This run uses the IHP SG13G2 PDK with a modified .lib file. The gates' delay, capacitance and power values were changed, so the results differ from those of the original IHP SG13G2. The other PDK files (.lef, .gds, wire RC) are unchanged.

**config.mk**
```make
export PLATFORM = ihp-sg13g2
export DESIGN_NAME = uart_rx
export DESIGN_NICKNAME = d
export VERILOG_FILES = /design/src/rtl/uart_pkg.sv /design/src/rtl/uart_sync2.sv /design/src/rtl/uart_rx.sv
export SDC_FILE = /design/constraint.sdc
export NUM_CORES = 1
export LEC_CHECK = 0
export BUFFER_PORTS_ARGS = -buffer_cell sg13g2_buf_2
export CAP_MARGIN = 40
export CORE_ASPECT_RATIO = 0.75
export CORE_MARGIN = 18
export CORE_UTILIZATION = 53
export CTS_CLUSTER_DIAMETER = 200
export DETAILED_ROUTE_END_ITERATION = 16
export GPL_TIMING_DRIVEN = 0
export LIB_FILES = /design/modified/sg13g2_stdcell_typ_1p20V_25C.lib
export PLACE_DENSITY = 0.77
export SLEW_MARGIN = 20
export SYNTH_ARGS = -nofsm -noshare
export SYNTH_HDL_FRONTEND = slang
export SYNTH_SLANG_ARGS = --single-unit
```
**constraint.sdc**
```tcl
create_clock -name clk_100 -period 2.27 [get_ports clk_100]
set_input_delay 0.1135 -clock clk_100 [delete_from_list [all_inputs] [get_ports clk_100]]
set_output_delay 0.1135 -clock clk_100 [all_outputs]
set_load 0.02 [all_outputs]
```
**src/rtl/uart_pkg.sv**
```systemverilog
// Shared UART definitions: default bit timing and receiver/transmitter state encoding.
package uart_pkg;

  // 9600 baud from a 100 MHz clock.
  localparam int unsigned CLKS_PER_BIT_DEF = 10416;
  localparam int unsigned HALF_BIT_DEF     = CLKS_PER_BIT_DEF / 2;

  localparam int unsigned CNT_W  = 16;
  localparam int unsigned DATA_W = 8;

  typedef enum logic [1:0] {
    StIdle  = 2'd0,
    StStart = 2'd1,
    StData  = 2'd2,
    StStop  = 2'd3
  } uart_state_e;

endpackage

```
**src/rtl/uart_sync2.sv**
```systemverilog
// Two-flop synchronizer for a single asynchronous input bit.
module uart_sync2 #(
  parameter logic RESET_VAL = 1'b1
) (
  input  logic clk,
  input  logic rst_n,
  input  logic d,
  output logic q
);

  logic meta_q;
  logic sync_q;

  // Two back-to-back flops; the first may go metastable, the second settles it.
  always_ff @(posedge clk or negedge rst_n) begin
    if (!rst_n) begin
      meta_q <= RESET_VAL;
      sync_q <= RESET_VAL;
    end else begin
      meta_q <= d;
      sync_q <= meta_q;
    end
  end

  assign q = sync_q;

endmodule

```
**src/rtl/uart_rx.sv**
```systemverilog
// UART receiver, 8N1, LSB first, with a one-entry output register and
// ready/ack handshake, framing-error and sticky overrun flags.
module uart_rx
  import uart_pkg::*;
#(
  parameter int unsigned CLKS_PER_BIT = CLKS_PER_BIT_DEF,
  parameter int unsigned HALF_BIT     = CLKS_PER_BIT / 2
) (
  input  logic       clk_100,
  input  logic       clr_n,
  input  logic       rx,
  input  logic       ack,
  output logic [7:0] data_out,
  output logic       ready,
  output logic       frame_err,
  output logic       overrun,
  output logic       led_rx
);

  localparam logic [CNT_W-1:0] BitLast  = CNT_W'(CLKS_PER_BIT - 1);
  localparam logic [CNT_W-1:0] HalfLast = CNT_W'(HALF_BIT - 1);

  logic              rx_s;
  uart_state_e       state_q, state_d;
  logic [CNT_W-1:0]  cnt_q, cnt_d;
  logic [2:0]        idx_q, idx_d;
  logic [DATA_W-1:0] shift_q, shift_d;
  logic [DATA_W-1:0] data_q, data_d;
  logic              ready_q, ready_d;
  logic              ferr_q, ferr_d;
  logic              ovr_q, ovr_d;

  uart_sync2 #(
    .RESET_VAL (1'b1)
  ) u_sync (
    .clk   (clk_100),
    .rst_n (clr_n),
    .d     (rx),
    .q     (rx_s)
  );

  // State and datapath registers, all cleared asynchronously.
  always_ff @(posedge clk_100 or negedge clr_n) begin
    if (!clr_n) begin
      state_q <= StIdle;
      cnt_q   <= '0;
      idx_q   <= '0;
      shift_q <= '0;
      data_q  <= '0;
      ready_q <= 1'b0;
      ferr_q  <= 1'b0;
      ovr_q   <= 1'b0;
    end else begin
      state_q <= state_d;
      cnt_q   <= cnt_d;
      idx_q   <= idx_d;
      shift_q <= shift_d;
      data_q  <= data_d;
      ready_q <= ready_d;
      ferr_q  <= ferr_d;
      ovr_q   <= ovr_d;
    end
  end

  // Next-state: frame FSM plus the consumer handshake.
  always_comb begin
    state_d = state_q;
    cnt_d   = cnt_q;
    idx_d   = idx_q;
    shift_d = shift_q;
    data_d  = data_q;
    ready_d = ready_q;
    ferr_d  = ferr_q;
    ovr_d   = ovr_q;

    // Ack only counts while a byte is pending; overrun implies ready, so it clears too.
    if (ack && ready_q) begin
      ready_d = 1'b0;
      ovr_d   = 1'b0;
    end

    unique case (state_q)
      StIdle: begin
        cnt_d = '0;
        if (!rx_s) begin
          state_d = StStart;
        end
      end

      StStart: begin
        if (cnt_q == HalfLast) begin
          cnt_d = '0;
          idx_d = '0;
          // Line back high at mid start bit: treat as a glitch.
          state_d = rx_s ? StIdle : StData;
        end else begin
          cnt_d = cnt_q + 1'b1;
        end
      end

      StData: begin
        if (cnt_q == BitLast) begin
          cnt_d   = '0;
          shift_d = {rx_s, shift_q[DATA_W-1:1]};
          idx_d   = idx_q + 3'd1;
          if (idx_q == 3'd7) begin
            state_d = StStop;
          end
        end else begin
          cnt_d = cnt_q + 1'b1;
        end
      end

      StStop: begin
        if (cnt_q == BitLast) begin
          cnt_d   = '0;
          state_d = StIdle;
          if (rx_s) begin
            data_d  = shift_q;
            ferr_d  = 1'b0;
            // A new byte overrides a same-cycle ack; without ack it overwrites.
            if (ready_q && !ack) begin
              ovr_d = 1'b1;
            end
            ready_d = 1'b1;
          end else begin
            ferr_d = 1'b1;
          end
        end else begin
          cnt_d = cnt_q + 1'b1;
        end
      end

      default: begin
        state_d = StIdle;
        cnt_d   = '0;
      end
    endcase
  end

  assign data_out  = data_q;
  assign ready     = ready_q;
  assign frame_err = ferr_q;
  assign overrun   = ovr_q;
  assign led_rx    = (state_q != StIdle);

endmodule
```
**ihp-sg13g2_excerpts/config.mk**
```make
# Some lines of ihp-sg13g2/config.mk
# The design's config.mk overrides what is set with ?=.
export DONT_USE_CELLS += \
sg13g2_lgcp_1 \
sg13g2_sighold \
sg13g2_slgcp_1 \
sg13g2_dfrbp_2
export MIN_ROUTING_LAYER    ?= Metal2
export MAX_ROUTING_LAYER    ?= Metal5
```
**ihp-sg13g2_excerpts/tech.lef**
```lef
# Some lines of ihp-sg13g2/lef/sg13g2_tech.lef
LAYER Metal2
  TYPE ROUTING ;
  DIRECTION VERTICAL ;
  PITCH 0.48 ;
  WIDTH 0.20 ;
END Metal2
LAYER Metal3
  TYPE ROUTING ;
  DIRECTION HORIZONTAL ;
  PITCH 0.42 ;
  WIDTH 0.20 ;
END Metal3
LAYER Metal4
  TYPE ROUTING ;
  DIRECTION VERTICAL ;
  PITCH 0.48 ;
  WIDTH 0.20 ;
END Metal4
LAYER Metal5
  TYPE ROUTING ;
  DIRECTION HORIZONTAL ;
  PITCH 0.42 ;
  WIDTH 0.20 ;
END Metal5
# Some lines of ihp-sg13g2/lef/sg13g2_stdcell.lef
SITE CoreSite
  CLASS CORE ;
  SIZE 0.48 BY 3.78 ;
END CoreSite
```
**ihp-sg13g2_excerpts/setRC.tcl**
```tcl
# Some lines of ihp-sg13g2/setRC.tcl
# kohm/um and pF/um, for estimates until the routed wires are extracted.
set_layer_rc -layer Metal2 -resistance 2.53519E-03 -capacitance 1.69121E-04
set_layer_rc -layer Metal3 -resistance 1.54329E-03 -capacitance 1.82832E-04
set_layer_rc -layer Metal4 -resistance 6.31424E-04 -capacitance 1.66454E-04
set_layer_rc -layer Metal5 -resistance 6.84051E-04 -capacitance 8.57431E-05
set_wire_rc -signal -resistance 2.07259E-03 -capacitance 1.73072E-04
set_wire_rc -clock -resistance 2.48603E-03 -capacitance 1.44812E-04
```
**ihp-sg13g2_excerpts/modified/cells.lib**
```liberty
/* modified .lib (not the original values) */
/* An excerpt, not the whole library; the values are the modified ones that the flow read. Cells:
   for some kinds of gate, the type with the most instances after synthesis of run 1. It also covers
   part of the worst setup path after synthesis of run 1. Delay tables are given for some arcs of
   that path, cut to the rows and columns near its slews and loads. Of an arc's conditions, only
   those that set its delay on the path are kept. The other tables are samples, cut to their first
   index points. Other cells, attributes and tables are omitted. */
/* /design/modified/sg13g2_stdcell_typ_1p20V_25C.lib (modified) */
library (sg13g2_stdcell_typ_1p20V_25C) {
  delay_model : table_lookup;
  capacitive_load_unit (1,pf);
  leakage_power_unit : "1pW";
  time_unit : "1ns";
  voltage_unit : "1V";
  nom_voltage : 1.2;
  power_lut_template (POWER_7x7ds1) {
    variable_1 : input_transition_time;
    variable_2 : total_output_net_capacitance;
  }
  lu_table_template (TIMING_DELAY_7x7ds1) {
    variable_1 : input_net_transition;
    variable_2 : total_output_net_capacitance;
  }
  power_lut_template (passive_POWER_7x1ds1) {
    variable_1 : input_transition_time;
  }
  cell (sg13g2_a21oi_1) {
    area : 9.072;
    cell_leakage_power : 153.399;
    pin (Y) {
      direction : "output";
      function : "!((A1*A2)+B1)";
      timing () {
        related_pin : "A1";
        timing_sense : negative_unate;
        timing_type : combinational;
        cell_rise (TIMING_DELAY_7x7ds1) {
          index_1 ("0.0186, 0.0966");
          index_2 ("0.001, 0.0234, 0.039");
          values ( \
            "0.0544158, 0.207295, 0.311734", \
            "0.0842714, 0.244948, 0.349878" \
          );
        }
      }
    }
    pin (A1) {
      direction : "input";
      capacitance : 0.00313448;
    }
    pin (A2) {
      direction : "input";
      capacitance : 0.00317147;
    }
    pin (B1) {
      direction : "input";
      capacitance : 0.00299342;
    }
  }
  cell (sg13g2_and2_1) {
    area : 9.072;
    cell_leakage_power : 214.672;
    pin (X) {
      direction : "output";
      function : "(A*B)";
      timing () {
        related_pin : "A";
        timing_sense : positive_unate;
        timing_type : combinational;
        cell_rise (TIMING_DELAY_7x7ds1) {
          index_1 ("0.0186, 0.0966");
          index_2 ("0.001, 0.0234");
          values ( \
            "0.0875127, 0.178308", \
            "0.130003, 0.222083" \
          );
        }
      }
    }
    pin (A) {
      direction : "input";
      capacitance : 0.00312735;
    }
    pin (B) {
      direction : "input";
      capacitance : 0.00311943;
    }
  }
  cell (sg13g2_buf_1) {
    area : 7.2576;
    cell_leakage_power : 207.396;
    pin (X) {
      direction : "output";
      function : "A";
      timing () {
        related_pin : "A";
        timing_sense : positive_unate;
        timing_type : combinational;
        cell_rise (TIMING_DELAY_7x7ds1) {
          index_1 ("0.0186, 0.0966");
          index_2 ("0.001, 0.0234");
          values ( \
            "0.05318, 0.123387", \
            "0.0887825, 0.159674" \
          );
        }
      }
    }
    pin (A) {
      direction : "input";
      capacitance : 0.00194652;
    }
  }
  cell (sg13g2_dfrbpq_1) {
    area : 48.9888;
    cell_leakage_power : 1112.92;
    pin (Q) {
      direction : "output";
      function : "IQ";
      timing () {
        related_pin : "CLK";
        timing_sense : non_unate;
        timing_type : rising_edge;
        cell_fall (TIMING_DELAY_7x7ds1) {
          index_1 ("0.0186, 0.0966");
          index_2 ("0.001, 0.0234, 0.039");
          values ( \
            "0.27617, 0.374321, 0.436278", \
            "0.34349, 0.441867, 0.504069" \
          );
        }
      }
    }
    pin (CLK) {
      direction : "input";
      capacitance : 0.00301895;
      internal_power () {
        rise_power (passive_POWER_7x1ds1) {
          index_1 ("0.0186, 0.0966, 0.174");
          values ( \
            "0.0113782, 0.0109803, 0.0110075" \
          );
        }
      }
    }
    pin (D) {
      direction : "input";
      capacitance : 0.00154739;
    }
    pin (RESET_B) {
      direction : "input";
      capacitance : 0.00554446;
    }
    ff (IQ,IQN) {
      clear : "RESET_B'";
      clocked_on : "CLK";
      next_state : "D";
    }
  }
  cell (sg13g2_inv_1) {
    area : 5.4432;
    cell_leakage_power : 133.567;
    pin (Y) {
      direction : "output";
      function : "!(A)";
      timing () {
        related_pin : "A";
        timing_sense : negative_unate;
        timing_type : combinational;
        cell_rise (TIMING_DELAY_7x7ds1) {
          index_1 ("0.0186, 0.0966, 0.174");
          index_2 ("0.001, 0.0234, 0.039");
          values ( \
            "0.020976, 0.0865948, 0.1307", \
            "0.0406301, 0.129927, 0.175789", \
            "0.0504485, 0.164251, 0.215462" \
          );
        }
      }
    }
    pin (A) {
      direction : "input";
      capacitance : 0.00341227;
    }
  }
  cell (sg13g2_mux2_1) {
    area : 18.144;
    cell_leakage_power : 347.338;
    pin (X) {
      direction : "output";
      function : "(!S*A0)+(S*A1)";
      timing () {
        related_pin : "S";
        timing_sense : negative_unate;
        timing_type : combinational;
        when : "(A0 * !A1)";
        cell_fall (TIMING_DELAY_7x7ds1) {
          index_1 ("0.0966, 0.174, 0.3294");
          index_2 ("0.001, 0.0234, 0.039");
          values ( \
            "0.268308, 0.371275, 0.427824", \
            "0.301495, 0.404279, 0.46106", \
            "0.3491, 0.45203, 0.508655" \
          );
        }
      }
      internal_power () {
        related_pin : "S";
        rise_power (POWER_7x7ds1) {
          index_1 ("0.0186, 0.0966, 0.174");
          index_2 ("0.001, 0.0234");
          values ( \
            "0.0131613, 0.0137132", \
            "0.0130289, 0.0135528", \
            "0.0129836, 0.0134049" \
          );
        }
      }
    }
    pin (A0) {
      direction : "input";
      capacitance : 0.00297519;
    }
    pin (A1) {
      direction : "input";
      capacitance : 0.00308653;
    }
    pin (S) {
      direction : "input";
      capacitance : 0.00540383;
    }
  }
  cell (sg13g2_nand2_1) {
    area : 7.2576;
    cell_leakage_power : 142.18;
    pin (Y) {
      direction : "output";
      function : "!(A*B)";
    }
    pin (A) {
      direction : "input";
      capacitance : 0.00354969;
    }
    pin (B) {
      direction : "input";
      capacitance : 0.00366309;
    }
  }
  cell (sg13g2_nand2b_2) {
    area : 14.5152;
    pin (Y) {
      direction : "output";
      function : "!(!A_N*B)";
      timing () {
        related_pin : "A_N";
        timing_sense : positive_unate;
        timing_type : combinational;
        cell_fall (TIMING_DELAY_7x7ds1) {
          index_1 ("0.0966, 0.174, 0.3294");
          index_2 ("0.001, 0.0468");
          values ( \
            "0.190924, 0.353544", \
            "0.231721, 0.396343", \
            "0.292048, 0.46054" \
          );
        }
      }
    }
    pin (A_N) {
      direction : "input";
      capacitance : 0.00270561;
    }
    pin (B) {
      direction : "input";
      capacitance : 0.00690726;
    }
  }
  cell (sg13g2_nand4_1) {
    area : 10.8864;
    pin (Y) {
      direction : "output";
      function : "!(A*B*C*D)";
      timing () {
        related_pin : "C";
        timing_sense : negative_unate;
        timing_type : combinational;
        cell_fall (TIMING_DELAY_7x7ds1) {
          index_1 ("0.0966, 0.174, 0.3294");
          index_2 ("0.001, 0.0234");
          values ( \
            "0.16355, 0.447879", \
            "0.19151, 0.488545", \
            "0.23281, 0.561586" \
          );
        }
      }
    }
    pin (A) {
      direction : "input";
      capacitance : 0.00353137;
    }
    pin (B) {
      direction : "input";
      capacitance : 0.00370272;
    }
    pin (C) {
      direction : "input";
      capacitance : 0.00372576;
    }
    pin (D) {
      direction : "input";
      capacitance : 0.00368919;
    }
  }
  cell (sg13g2_nor2_1) {
    area : 7.2576;
    cell_leakage_power : 164.189;
    pin (Y) {
      direction : "output";
      function : "!(A+B)";
    }
    pin (A) {
      direction : "input";
      capacitance : 0.00383126;
    }
    pin (B) {
      direction : "input";
      capacitance : 0.00367802;
    }
  }
  cell (sg13g2_nor2_2) {
    area : 10.8864;
    pin (Y) {
      direction : "output";
      function : "!(A+B)";
      timing () {
        related_pin : "B";
        timing_sense : negative_unate;
        timing_type : combinational;
        cell_rise (TIMING_DELAY_7x7ds1) {
          index_1 ("0.3294, 0.6408, 1.263");
          index_2 ("0.039, 0.0648, 0.108");
          values ( \
            "0.325358, 0.432211, 0.593436", \
            "0.423247, 0.557366, 0.746873", \
            "0.55453, 0.731394, 0.973273" \
          );
        }
      }
    }
    pin (A) {
      direction : "input";
      capacitance : 0.00731218;
    }
    pin (B) {
      direction : "input";
      capacitance : 0.00706144;
    }
  }
  cell (sg13g2_nor4_2) {
    area : 21.7728;
    pin (Y) {
      direction : "output";
      function : "!(A+B+C+D)";
      timing () {
        related_pin : "A";
        timing_sense : negative_unate;
        timing_type : combinational;
        cell_rise (TIMING_DELAY_7x7ds1) {
          index_1 ("0.0966, 0.174");
          index_2 ("0.001, 0.0468");
          values ( \
            "0.166725, 0.502786", \
            "0.187043, 0.526618" \
          );
        }
      }
    }
    pin (A) {
      direction : "input";
      capacitance : 0.00725619;
    }
    pin (B) {
      direction : "input";
      capacitance : 0.00720362;
    }
    pin (C) {
      direction : "input";
      capacitance : 0.0071468;
    }
    pin (D) {
      direction : "input";
      capacitance : 0.0069728;
    }
  }
  cell (sg13g2_o21ai_1) {
    area : 9.072;
    cell_leakage_power : 202.624;
    pin (Y) {
      direction : "output";
      function : "!((A1+A2)*B1)";
      timing () {
        related_pin : "A1";
        timing_sense : negative_unate;
        timing_type : combinational;
        cell_rise (TIMING_DELAY_7x7ds1) {
          index_1 ("0.0186, 0.0966");
          index_2 ("0.001, 0.0234");
          values ( \
            "0.0922413, 0.308605", \
            "0.131581, 0.353324" \
          );
        }
      }
    }
    pin (A1) {
      direction : "input";
      capacitance : 0.0028321;
    }
    pin (A2) {
      direction : "input";
      capacitance : 0.0028061;
    }
    pin (B1) {
      direction : "input";
      capacitance : 0.00269609;
    }
  }
  cell (sg13g2_or3_1) {
    area : 12.7008;
    cell_leakage_power : 212.146;
    pin (X) {
      direction : "output";
      function : "(A+B+C)";
      timing () {
        related_pin : "A";
        timing_sense : positive_unate;
        timing_type : combinational;
        cell_rise (TIMING_DELAY_7x7ds1) {
          index_1 ("0.0186, 0.0966, 0.174");
          index_2 ("0.001, 0.0234, 0.039");
          values ( \
            "0.0735943, 0.150705, 0.200534", \
            "0.120204, 0.197764, 0.247548", \
            "0.151892, 0.230697, 0.280438" \
          );
        }
      }
    }
    pin (A) {
      direction : "input";
      capacitance : 0.00236075;
    }
    pin (B) {
      direction : "input";
      capacitance : 0.00230014;
    }
    pin (C) {
      direction : "input";
      capacitance : 0.0021868;
    }
  }
  cell (sg13g2_xor2_1) {
    area : 14.5152;
    cell_leakage_power : 504.55;
    pin (X) {
      direction : "output";
      function : "(A^B)";
      timing () {
        related_pin : "A";
        timing_sense : non_unate;
        timing_type : combinational;
        cell_rise (TIMING_DELAY_7x7ds1) {
          index_1 ("0.0186, 0.0966");
          index_2 ("0.001, 0.0234, 0.039");
          values ( \
            "0.0763441, 0.247867, 0.365343", \
            "0.113541, 0.290897, 0.408755" \
          );
        }
      }
      internal_power () {
        related_pin : "B";
        rise_power (POWER_7x7ds1) {
          index_1 ("0.0186, 0.0966, 0.174");
          index_2 ("0.001, 0.0234, 0.039");
          values ( \
            "0.0095738, 0.00900968, 0.00871804", \
            "0.00863491, 0.00856012, 0.00837169", \
            "0.00842521, 0.00845374, 0.00831546" \
          );
        }
      }
    }
    pin (A) {
      direction : "input";
      capacitance : 0.00476857;
    }
    pin (B) {
      direction : "input";
      capacitance : 0.00426256;
    }
  }
}
```
The following results are with the modified .lib, not the original.
# [After elaboration in Yosys (flattened, before gate mapping)]
# Cells that the tools add are included.
[classes] n_addsub=2 n_mul=0 div=0 n_lt_le_gt_ge=0 n_eq_ne=11 n_shift=0 n_mux=23 bitwise=0 n_reduce_logical=12
[ops] cell="$pmux 16 s3" count=1
[ops] cell="$mux 16" count=2
[ops] cell="$add 16x1->16 const B" count=1
[ops] cell="$eq 16x13->1 const B" count=1
[ops] cell="$eq 16x14->1 const B" count=1
[ops] cell="$mux 2" count=6
[ops] cell="$mux 1" count=10
[ops] cell="$ne 2x2->1 const B" count=5
[ops] cell="$pmux 2 s4" count=1
[ops] cell="$mux 3" count=2
[ops] cell="$pmux 3 s2" count=1
[ops] cell="$reduce_and 3->1" count=2
[ops] cell="$reduce_and 5->1" count=1
[ops] cell="$eq 2x2->1 const B" count=2
[ops] cell="$reduce_and 2->1" count=2
[ops] cell="$reduce_bool 2->1" count=2
[ops] cell="$add 3x1->3 const B" count=1
[ops] cell="$eq 3x3->1 const B" count=1
[ops] cell="$eq 2x1->1 const B" count=1
[ops] cell="$logic_and 1x1->1" count=2
[ops] cell="$logic_not 2->1" count=1
[ops] cell="$reduce_or 2->1" count=1
[ops] cell="$logic_not 1->1" count=1
[totals] reg_bits=42 latch_bits=0 ramBits=0 romBits=0 out_inout_bits=12 memories=0

# [Depth between registers and ports, before layout]
# Gate-level depths: netlist of run 1.
[logic_depth] ltp_word=6 depth_mapped=7

# [Hierarchy]
# A second synthesis of run 1 with hierarchy kept.
[unflattened] cells_unflattened=174 hier_area_um2=3552.6
[modules_own_cells] module="uart_rx" instances=1 cells_each=170 area_each_um2=3440.1 seq_area_each_um2=1959.6
[modules_own_cells] module="uart_sync2" instances=1 cells_each=4 area_each_um2=112.5 seq_area_each_um2=98.0

# [Worst setup path after synthesis of run 1]
# No wires, ideal clock.
[synth_timing] path_type="reg-to-reg" start="register cnt_q[12]" end="register data_q[0], in the netlist data_out[0]" arrival_time_ps=2119 setup_slack_ps=-82 path_stages_with_launch=6 path_buffers=0 period_less_slack_ps=2352 cell_sequence="dfrbpq_1 nand2b_2 nor4_2 nand4_1 nor2_2 mux2_1"
[synth_via] elab_chain_len=2
[synth_rtl] element="from (decl)" line_no="uart_rx.sv:25" source="logic [CNT_W-1:0] cnt_q, cnt_d;"
[synth_rtl] element="from (signal assigned)" line_no="uart_rx.sv:55" source="cnt_q <= cnt_d;"
[synth_rtl] element="$eq 16x14->1" line_no="uart_rx.sv:115" source="if (cnt_q == BitLast) begin"
[synth_rtl] element="$reduce_and 3->1 (no line)"
[synth_rtl] element="to (signal assigned)" line_no="uart_rx.sv:58" source="data_q <= data_d;"
[synth_rtl] element="to (decl)" line_no="uart_rx.sv:28" source="logic [DATA_W-1:0] data_q, data_d;"
# Every way passes these cells.
# A chain may end at the register's enable or synchronous reset.

# [Worst setup path in the final report of run 1]
[layout_timing] start="register cnt_q[3]" end="register shift_q[5]"
[layout_via] elab_chain_len=2
[layout_rtl] element="$eq 16x14->1" line_no="uart_rx.sv:102" source="if (cnt_q == BitLast) begin"
[layout_rtl] element="$reduce_and 2->1 (no line)"
[layout_rtl] element="to (signal assigned)" line_no="uart_rx.sv:57" source="shift_q <= shift_d;"
[layout_rtl] element="to (decl)" line_no="uart_rx.sv:27" source="logic [DATA_W-1:0] shift_q, shift_d;"
# Every way passes these cells.

# [The excerpt's cells in the synthesized netlist of run 1]
[synth_cells_by_type] lib_cell="dfrbpq_1" count=42 area_um2=2057.5
[synth_cells_by_type] lib_cell="mux2_1" count=17 area_um2=308.4
[synth_cells_by_type] lib_cell="nor2_1" count=15 area_um2=108.9
[synth_cells_by_type] lib_cell="nand2_1" count=13 area_um2=94.3
[synth_cells_by_type] lib_cell="nand4_1" count=9 area_um2=98.0
[synth_cells_by_type] lib_cell="inv_1" count=9 area_um2=49.0
[synth_cells_by_type] lib_cell="xor2_1" count=8 area_um2=116.1
[synth_cells_by_type] lib_cell="o21ai_1" count=7 area_um2=63.5
[synth_cells_by_type] lib_cell="and2_1" count=6 area_um2=54.4
[synth_cells_by_type] lib_cell="a21oi_1" count=5 area_um2=45.4
[synth_cells_by_type] lib_cell="buf_1" count=4 area_um2=29.0
[synth_cells_by_type] lib_cell="nand2b_2" count=3 area_um2=43.5
[synth_cells_by_type] lib_cell="nor4_2" count=2 area_um2=43.5
[synth_cells_by_type] lib_cell="nor2_2" count=2 area_um2=21.8
[synth_cells_by_type] lib_cell="or3_1" count=1 area_um2=12.7
[synth_cells_by_type] lib_cell="types not in the excerpt (11)" count=37 area_um2=442.7
[synth_cells_by_type] lib_cell="all cells" count=180 area_um2=3588.8

# [Cell delays on the worst setup path before layout of run 1]
# No wires, ideal clock.
[synth_launch] path_type="reg-to-reg" launch_clock_arrival_ns=0.0000
[synth_path_arcs] lib_cell="dfrbpq_1" pins="CLK->Q" edge_in_out="rise->fall" input_transition_ns=0.0000 fanout=6 load_cap_pF=0.0214 cell_delay_ns=0.3496
[synth_path_arcs] lib_cell="nand2b_2" pins="A_N->Y" edge_in_out="fall->fall" input_transition_ns=0.1308 fanout=2 load_cap_pF=0.0109 cell_delay_ns=0.2443
[synth_path_arcs] lib_cell="nor4_2" pins="A->Y" edge_in_out="fall->rise" input_transition_ns=0.1097 fanout=6 load_cap_pF=0.0214 cell_delay_ns=0.3205
[synth_path_arcs] lib_cell="nand4_1" pins="C->Y" edge_in_out="rise->fall" input_transition_ns=0.2950 fanout=5 load_cap_pF=0.0188 cell_delay_ns=0.4796
[synth_path_arcs] lib_cell="nor2_2" pins="B->Y" edge_in_out="fall->rise" input_transition_ns=0.4235 fanout=8 load_cap_pF=0.0436 cell_delay_ns=0.3756
[synth_path_arcs] lib_cell="mux2_1" pins="S->X" edge_in_out="rise->fall" input_transition_ns=0.3227 fanout=1 load_cap_pF=0.0016 cell_delay_ns=0.3496
[synth_path_end] arrival_time_ns=2.1192 required_ns=2.0372 setup_slack_ns=-0.0820

The following results are with the modified .lib, not the original.
==> results.json, run 1 <==
{
  "status": "finished clean",
  "cts_buffers": 9,
  "vias": 1452,
  "dp_slack_ns": -0.427,
  "antenna_cells": 0,
  "path_buf_inv": 3,
  "grt_pass1_vias": 1476,
  "finalWorstSetupSlack_ns": 0.151,
  "grt_max_degree": 9,
  "core_um2": 6430,
  "fanout_violations": 0,
  "rsz0062_at_grt": "false",
  "io_pins": 16,
  "path_class": "reg2reg",
  "clk_latency_ns": 0.24,
  "clock_sinks": 42,
  "io_buffers": 15,
  "syn_to_final_growth_pct": 15.4,
  "ys_types": 26,
  "nets": 231,
  "period_needed_ns": 2.12,
  "r2r_start": "cnt_q[3]",
  "crit_chain": "and4_1 > buf_2 > and4_1 > nand4_1 > buf_1 > nor2_2 > buf_2 > mux2_1",
  "initial_core_util_pct": 55.8,
  "cp_max_fo": 8,
  "nWellTaps": 0,
  "syn-cell-area_um2": 3590,
  "syn_avg_cell_area_um2": 19.9,
  "cts_buffer_depth": 2,
  "arrival_ns": 2.14,
  "post_drt_wl_per_cell_um": 23.6,
  "place_congestion": 0.465,
  "grt_pass1_wl_mm": 8.94,
  "cts_root_buf": "buf_4",
  "hold_violations": 0,
  "wl_mm": 5.47,
  "crit_path_start": "cnt_q[3]",
  "fin_util_pct": 64.4,
  "critPathCaptureType": "flip-flop",
  "slew_headroom_pct": 80.5,
  "yosysTopAreaCellShare_pct": 57.3,
  "dpl.hpwl_mm": 3.90,
  "layout-drive-gt1-share_pct": 21.1,
  "period_share_pct": 93.4,
  "ant_nets": 0,
  "seq_area_frac_synth_pct": 57.3,
  "grtUsageTotal_pct": 5.76,
  "dieWidth_um": 131,
  "synthFlopType": "dfrbpq_1",
  "drv_slew": 0,
  "synth_warnings": 1,
  "powerDensity_nw_per_um2": 420,
  "syn-num-nets": 184,
  "fp.dieArea_um2": 14100,
  "instances_no_fill": 232,
  "fillCellCount": 304,
  "viasPerCell": 6.26,
  "fmax_ghz": 0.472,
  "synth-seq-cells": 42,
  "chipHeight_um": 107,
  "drc": 0,
  "max_cap_viol_count": 0,
  "crit_path_start_kind": "flip-flop",
  "hold-worst-slack_ns": 0.0761,
  "hp-class": "in2reg",
  "first_pass_iters": 4,
  "fin_skew_ns": 0.00548,
  "yosys.area.top_type": "dfrbpq_1",
  "finalSetupViolCount": 0,
  "worstMarginPinSlew_ns": 0.489,
  "place_inst": 203,
  "fp-row-count": 18,
  "worstHoldStart": "ack",
  "synth.area.top_cells": "dfrbpq_1, mux2_1, xor2_1, nor2_1, xnor2_1",
  "stdcell_area_um2": 4140,
  "seqCellArea_um2": 2070,
  "p_leak_nw": 351,
  "antenna_found_initial": 0,
  "cts_max_level": 3,
  "syn_inst": 180,
  "path_delay_family": "simple AND/OR/NAND/NOR gates",
  "gr-total-overflow": 0,
  "multiInputGateArea_um2": 1450,
  "max_stage_delay_ns": 0.40,
  "drt_iter0_drc": 77,
  "required_ns": 2.29,
  "dpl_cell_area_um2": 3790,
  "clk_pin_slew_ns": 0.05,
  "slowest_stage": "dfrbpq_2",
  "cts_tree": "done",
  "peakVddDrop_mv": 3.46
}
[synth_stat cells, types with 2 or more instances]
cell type / number
dfrbpq_1: 42
mux2_1: 17
nor2_1: 15
nand2_1: 13
inv_1: 9
nand3_1: 9
nand4_1: 9
xor2_1: 8
o21ai_1: 7
xnor2_1: 7
and2_1: 6
a21oi_1: 5
and4_1: 5
nand2b_1: 5
buf_1: 4
nand2b_2: 3
nor4_1: 3
nor2_2: 2
nor2b_1: 2
nor3_1: 2
nor4_2: 2
[final cells by class]
type,instances,area share [%]
multi-input cells,124,35.0
plain buffers,5,1.10
flip-flops and latches,42,49.9
repair buffers,36,7.36
inverters,9,1.18
clock buffers,16,5.43
[logic make-up after synthesis]
| family | synth area share (%) |
|---|---|
| flip-flops | 57.3 |
| AO/OA/AOI/OAI | 3.34 |
| AND/OR/NAND/NOR | 21.0 |
| buffers and inverters | 2.58 |
| multiplexers | 9.66 |
| XOR/XNOR | 6.07 |
[sequential cells by signal, indices dropped and copies added, names as in the netlist]
register and cells:
u_sync.q 1, u_sync.meta_q 1, frame_err 1, ready 1, data_out 8, cnt_q 16, shift_q 8, overrun 1
state_q 2, idx_q 3
[per-stage QoR]
stage	TNS (ns)	power, mW
final	0	1.74
after CTS	0	1.73
after global placement	-4.42	1.30
after global routing	0	1.80
after detailed placement	-4.70	1.31
after floorplan	0	1.27
[worst reg2reg max path, stage by stage, from the launching register on]
cell and delay [ns]:
dfrbpq_2 0.40, and4_1 0.24, buf_2 0.14, and4_1 0.23
nand4_1 0.20, buf_1 0.14, nor2_2 0.07, buf_2 0.17
mux2_1 0.30
[power by group]
part           internal, mW  switching (mW)
clock                 0.255           0.173
sequential             1.11          0.0561
combinational        0.0741          0.0702
[final timing paths]
check	to	slack, ns	cells after the start
max	shift_q[5]	0.15	8
min in group asynchronous	cnt_q[6]	0.29	2
max reg2reg	shift_q[5]	0.15	8
min reg2reg	u_sync.q	0.36	0
max in group asynchronous	idx_q[2]	1.49	3
min	overrun	0.08	2
[metal layers]
metal / track usage, % / vias up / wire length [µm]
Metal1: - / 757 / -
Metal2: 15.7 / 669 / 2980
Metal3: 8.53 / 26 / 2370
Metal4: 0 / 0 / 114
Metal5: 0 / - / 0
[repair_timing]
item	in CTS	in global routing
endpoints found under the setup margin	16	22
resized for setup	0	5
hold buffers	0	1
setup buffers	6	6
pin swaps	3	2
hold endpoints to repair	0	1
[cell usage in the layout (no fill, tap or decap), types with 6 or more instances in the layout]
cell type / netlist / final
inv_1: 9 / 9
nand3_1: 9 / 9
xnor2_1: 7 / 7
buf_4: 1 / 16
buf_2: 0 / 20
and2_1: 6 / 6
nand2_1: 13 / 13
nand4_1: 9 / 9
dfrbpq_1: 42 / 37
mux2_1: 17 / 17
xor2_1: 8 / 8
buf_1: 4 / 20
nor2_1: 15 / 15
o21ai_1: 7 / 7
(Power assumes the default switching activity.)
==> inputs of run 2 (changes only) <==
==> constraint.sdc (replaced) <==
create_clock -name clk_100 -period 2.27 [get_ports clk_100]
set_input_delay 0.1135 -clock clk_100 [delete_from_list [all_inputs] [get_ports clk_100]]
set_output_delay 0.1135 -clock clk_100 [all_outputs]
set_load 0.1 [all_outputs]
The following results are with the modified .lib, not the original.
==> run 2 against run 1 <==
Cell area decreased by 0.22%. Core utilization decreased by 0.14 points. Wire length increased by 6.8%. Die area unchanged. Worst setup slack got worse by 0.030 ns. Critical endpoint is now shift_q[4].
==> results.json, run 2 (synthesis gave the netlist of run 1 again) <==
{
  "status": "finished clean",
  "ant_nets": 0,
  "slew_headroom_pct": 80.2,
  "worstMarginPinSlew_ns": 0.497,
  "worstHoldStart": "ack",
  "power_frac_seq_pct": 66.9,
  "cts_buffers": 9,
  "chipHeight_um": 107,
  "period_needed_ns": 2.15,
  "clk_pin_slew_ns": 0.05,
  "period_share_pct": 94.7,
  "fmax_ghz": 0.465,
  "cts_root_buf": "buf_4",
  "cts_tree": "done",
  "crit_path_start": "cnt_q[3]",
  "comb_power_share_pct": 8.5,
  "io_buffers": 15,
  "largest_reg_flops": 16,
  "setup_tns_ns": 0,
  "grt_max_degree": 9,
  "viasPerCell": 6.33,
  "crit_path_start_kind": "flip-flop",
  "dpl_cell_area_um2": 3790,
  "nWellTaps": 0,
  "cts_max_level": 3,
  "r2r_start": "cnt_q[3]",
  "stdcell_area_um2": 4130,
  "seqCellArea_um2": 2070,
  "nets": 229,
  "initial_core_util_pct": 55.8,
  "crit_chain": "and4_1 > buf_2 > and4_1 > nand4_1 > buf_1 > nor2_2 > buf_2 > mux2_1",
  "core_um2": 6430,
  "pwr-share-clk_pct": 24.6,
  "layout-drive-gt1-share_pct": 22.6,
  "dpl.hpwl_mm": 4.26,
  "final_cell_mix": "dfrbpq_1, buf_2, buf_1, mux2_1, buf_4",
  "cp_max_fo": 7,
  "fanout_violations": 0,
  "syn_to_final_growth_pct": 15.1,
  "clock_sinks": 42,
  "max_stage_delay_ns": 0.42,
  "gr-total-overflow": 0,
  "fin_skew_ns": 0.00638,
  "path_class": "reg2reg",
  "hp-class": "in2reg",
  "io_pins": 16,
  "antenna_cells": 0,
  "peakVddDrop_mv": 3.12,
  "first_pass_iters": 4,
  "wl_mm": 5.84,
  "largest_register": "cnt_q",
  "finalSetupViolCount": 0,
  "post_drt_wl_per_cell_um": 25.4,
  "fp-row-count": 18,
  "cts_buffer_depth": 2,
  "power.total_mw": 1.75,
  "powerDensity_nw_per_um2": 424,
  "fillCellCount": 297,
  "p_leak_nw": 355,
  "clk_latency_ns": 0.25,
  "fp.dieArea_um2": 14100,
  "required_ns": 2.29,
  "grt_pass1_vias": 1495,
  "hold_violations": 0,
  "dieWidth_um": 131,
  "vias": 1455,
  "multiInputGateArea_um2": 1450,
  "grt_pass1_wl_mm": 9.56,
  "grtUsageTotal_pct": 6.25,
  "drc": 0,
  "mostFrequentLayoutCell": "dfrbpq_1",
  "max_cap_viol_count": 0,
  "place_congestion": 0.469,
  "critPathCaptureType": "flip-flop",
  "swShare_pct": 17.7,
  "antenna_found_initial": 0,
  "arrival_ns": 2.17,
  "drt_iter0_drc": 97,
  "drv_slew": 0,
  "p_sw_mw": 0.311,
  "slowest_stage": "dfrbpq_2",
  "internal_power_mw": 1.44
}
[run 2: cell count changes in the layout (fill, tap and decap cells not counted)]
cell,before,now
buf_1,20,17
buf_2,20,21
dfrbpq_1,37,35
dfrbpq_2,5,7
[run 2: critical path, delay by kind of cell (launching register included)]
family | cells | cell delay (ns)
DFF | 1 | 0.42
and+or+nand+nor | 4 | 0.78
buffers and inverters | 3 | 0.44
muxes | 1 | 0.28
[run 2: area by class of cell]
class	count	share of cell area [%]
Buffer	5	1.10
Clock buffer	16	5.45
Inverter	9	1.19
Multi-Input combinational cell	124	35.1
Sequential cell	42	50.1
Timing Repair Buffer	34	7.07
[run 2: per-stage QoR]
step,setup slack [ns],utilization (%),hold WS (ns),std cells
2_1_floorplan,0.00274,-,0.193,180
3_3_place_gp,-0.345,58.0,0.261,195
3_5_place_dp,-0.462,58.9,0.260,203
4_1_cts,0.00488,63.8,0.0533,227
5_1_grt,-0.000212,64.2,0.0452,230
6_report,0.121,64.2,0.0610,230
[run 2: path summary, 6_finish.rpt]
kind / endpoint / slack (ns) / depth (start not counted)
worst max-delay path: shift_q[4] / 0.12 / 8
worst min-delay path: overrun / 0.06 / 2
worst max register to register: shift_q[4] / 0.12 / 8
worst min register to register: u_sync.q / 0.36 / 0
max in group asynchronous: data_out[0] / 1.47 / 3
min in group asynchronous: cnt_q[6] / 0.28 / 2
[run 2: layer usage]
layer,wire [µm],global-route usage [%],vias to the layer above
Metal1,-,-,758
Metal3,2480,9.00,20
Metal5,0,0,-
Metal4,93,0.107,0
Metal2,3270,17.3,677
[run 2: what timing repair did]
item                       in CTS  in global routing
hold endpoints to repair        1                  0
cloned                          0                  0
gates resized for setup         2                  2
hold buffers                    1                  0
setup endpoints to repair      18                 20
pin swaps                       4                  2
setup buffers                   7                  3
[run 2: power groups by stage]
stage	sequential [mW]	combinational [mW]	clock, mW
5_1_grt	1.18	0.168	0.462
3_3_place_gp	1.17	0.133	0
2_1_floorplan	1.17	0.107	0
3_5_place_dp	1.18	0.144	0
4_1_cts	1.17	0.147	0.436
6_report	1.17	0.149	0.430
==> inputs of run 3 (changes only) <==
--- a/config.mk
+++ b/config.mk
@@ -5,11 +5,12 @@
 export SDC_FILE = /design/constraint.sdc
 export NUM_CORES = 1
 export LEC_CHECK = 0
+export ABC_AREA = 1
 export BUFFER_PORTS_ARGS = -buffer_cell sg13g2_buf_2
 export CAP_MARGIN = 40
 export CORE_ASPECT_RATIO = 0.75
 export CORE_MARGIN = 18
-export CORE_UTILIZATION = 53
+export CORE_UTILIZATION = 55
 export CTS_CLUSTER_DIAMETER = 200
 export DETAILED_ROUTE_END_ITERATION = 16
 export GPL_TIMING_DRIVEN = 0
==> constraint.sdc (replaced) <==
create_clock -name clk_100 -period 2.6 [get_ports clk_100]
set_input_delay 0.13 -clock clk_100 [delete_from_list [all_inputs] [get_ports clk_100]]
set_output_delay 0.13 -clock clk_100 [all_outputs]
set_load 0.1 [all_outputs]
The following results are with the modified .lib, not the original.
==> run 3 against run 2 <==
Global-route usage fell by 0.17 points. Area after synthesis fell by 3.0%. Worst setup slack improved by 0.026 ns. Critical path type unchanged. Die area fell by 4.6%. Core utilization up 4.6 points. Via count rose by 5.4%. Final cell count rose by 17%. Sequential cell count did not move. Clock power down 16%. Cell area shrank 2.4%. Non-clock buffer count up 2.
==> results.json, run 3 <==
{
  "initial_core_util_pct": 59.4,
  "cts_max_level": 3,
  "status": "finished clean",
  "synthFlopType": "dfrbpq_1",
  "synth.most_common_cell": "inv_1",
  "ys_types": 18,
  "fp-row-count": 17,
  "vias": 1534,
  "cts_buffer_depth": 2,
  "fin_skew_ns": 0.00525,
  "chipHeight_um": 105,
  "reg2regPathDepth": 12,
  "yosys-top-cells-count": "inv_1, dfrbpq_1, nor2_1",
  "p_leak_nw": 275,
  "metal4RoutedLength_um": 170,
  "clk_pin_slew_ns": 0.05,
  "synth-seq-cells": 42,
  "max_cap_viol_count": 0,
  "layout-drive-gt1-share_pct": 17.2,
  "drt_iter0_drc": 108,
  "path_class": "reg2reg",
  "clock_sinks": 42,
  "dieWidth_um": 128,
  "clk_latency_ns": 0.23,
  "syn_inst": 213,
  "arrival_ns": 2.43,
  "finalSetupViolCount": 0,
  "cp_max_fo": 5,
  "stdcell_area_um2": 4030,
  "regToRegSetupSlack_ns": 0.15,
  "worstHoldStart": "rx",
  "nWellTaps": 0,
  "grtUsageTotal_pct": 6.09,
  "slew_headroom_pct": 79.4,
  "internal_power_mw": 1.27,
  "seq_area_frac_synth_pct": 59.1,
  "first_pass_iters": 4,
  "grt_pass1_vias": 1511,
  "cts_root_buf": "buf_4",
  "crit_path_start_kind": "flip-flop",
  "synth_warnings": 1,
  "yosysTopAreaCellShare_pct": 59.1,
  "fmax_ghz": 0.408,
  "fanout_violations": 0,
  "syn-num-nets": 217,
  "mostFrequentLayoutCell": "inv_1",
  "syn-cell-area_um2": 3480,
  "gr-total-overflow": 0,
  "hp-class": "in2reg",
  "grt_max_degree": 9,
  "antenna_found_initial": 0,
  "ant_nets": 0,
  "io_pins": 16,
  "largest_reg_flops": 16,
  "critPathCaptureType": "flip-flop",
  "required_ns": 2.57,
  "hold_violations": 0,
  "fillCellCount": 289,
  "worstMarginPinSlew_ns": 0.515,
  "wl_metal2_mm": 2.64,
  "holdBufCountCts": 0,
  "viasPerCell": 5.72,
  "syn_to_final_growth_pct": 15.9,
  "post_drt_wl_per_cell_um": 20.2,
  "cts_buffers": 9,
  "largest_register": "cnt_q",
  "whs_endpoint": "u_sync.meta_q",
  "pwr-share-clk_pct": 23.1,
  "dpl_cell_area_um2": 3690,
  "dpl.hpwl_mm": 3.95,
  "power_frac_seq_pct": 66.1,
  "core_um2": 5860,
  "io_buffers": 15,
  "route.metal3.wl_mm": 2.60,
  "hold_depth": 2,
  "place_congestion": 0.464,
  "wl_mm": 5.42,
  "period_share_pct": 94.4,
  "drv_slew": 0,
  "r2r_end": "cnt_q[15]",
  "grt_pass1_wl_mm": 8.96,
  "r2r_start": "cnt_q[0]",
  "yosys.area.top_type": "dfrbpq_1",
  "peakVddDrop_mv": 3.57,
  "fin_util_pct": 68.8,
  "cts_tree": "done",
  "powerDensity_nw_per_um2": 389,
  "syn_avg_cell_area_um2": 16.3,
  "antenna_cells": 0,
  "period_needed_ns": 2.45,
  "comb_power_share_pct": 10.8,
  "final_cell_mix": "inv_1, dfrbpq_1, nor2_1, buf_1, a21oi_1",
  "nets": 268,
  "swShare_pct": 18.9,
  "p_sw_mw": 0.297,
  "drc": 0,
  "synth.area.top_cells": "dfrbpq_1, nor2_1, inv_1, a21oi_1, nor3_1",
  "fp.dieArea_um2": 13400
}
-- run 3: changes by cell type after synthesis, moves of 6 or more --
cell     before  now
inv_1         9   43
nor2_1       15   36
mux2_1       17    0
nor3_1        2   19
a21oi_1       5   20
xor2_1        8    0
and2_1        6    0
nand4_1       9    3
xnor2_1       7    1
-- run 3: per-layer routing --
layer	part of all wire (%)	GRT usage [%]	vias up
Metal3	48	10.5	38
Metal4	3.1	0	2
Metal1	-	-	829
Metal5	0.22	0	-
Metal2	49	14.3	665
-- run 3: logic make-up after synthesis --
logic type      Yosys count  synth area share (%)
simple gates             96                  25.7
buf+inv                  44                  6.93
flops                    42                  59.1
compound gates           30                  7.82
xor+xnor                  1                 0.417
-- run 3: final cells by class --
cell class                 count  area (µm²)  share of cell area, %
sequential                    42        2060                   51.0
clock buffer                  15         218                   5.40
buffer                         1        7.26                  0.180
multi-input combinational    127        1190                   29.6
timing repair buffer          40         325                   8.05
inverter                      43         234                   5.80
-- run 3: repair_timing --
item / CTS / global route
setup buffers: 0 / 15
endpoints found under the setup margin: 0 / 13
resized for setup: 0 / 1
-- run 3: power groups by stage --
stage	Combinational (mW)	Sequential (mW)	Clock (mW)
after floorplan	0.123	1.04	0
after global placement	0.150	1.05	0
after detailed placement	0.155	1.05	0
after CTS	0.158	1.04	0.370
after global routing	0.188	1.04	0.397
final	0.169	1.04	0.362
-- run 3: critical path, stage by stage (launching register included) --
cell and delay (ns):
dfrbpq_1 0.40, nand2_2 0.20, nor3_2 0.25, nand3_1 0.18, buf_1 0.13, nor3_2 0.14, nand3_1 0.15, buf_1 0.13
nor3_2 0.17, nand3_1 0.16, buf_2 0.13, nor3_2 0.08, nor3_1 0.06
-- run 3: worst max path at each step --
stage                     slack [ns]      from  cells after the start   endpoint
after floorplan                 0.40  cnt_q[0]                      9  cnt_q[15]
after detailed placement        0.07  cnt_q[0]                      9  cnt_q[14]
after global placement          0.08  cnt_q[0]                      9  cnt_q[15]
after global routing           -0.06  cnt_q[0]                     12  cnt_q[15]
final                           0.15  cnt_q[0]                     12  cnt_q[15]
after CTS                       0.01  cnt_q[0]                      8  cnt_q[15]
-- run 3: per-stage QoR --
stage               power (mW)  std cells  setup WS [ns]  hold WS [ns]  TNS (ns)
floorplan                 1.16        213          0.398         0.209         0
global placement          1.20        228         0.0804         0.275         0
detailed placement        1.20        238         0.0667         0.276         0
CTS                       1.56        253         0.0116        0.0204         0
global route              1.63        268        -0.0642        0.0100    -0.203
finish                    1.57        268          0.146        0.0314         0
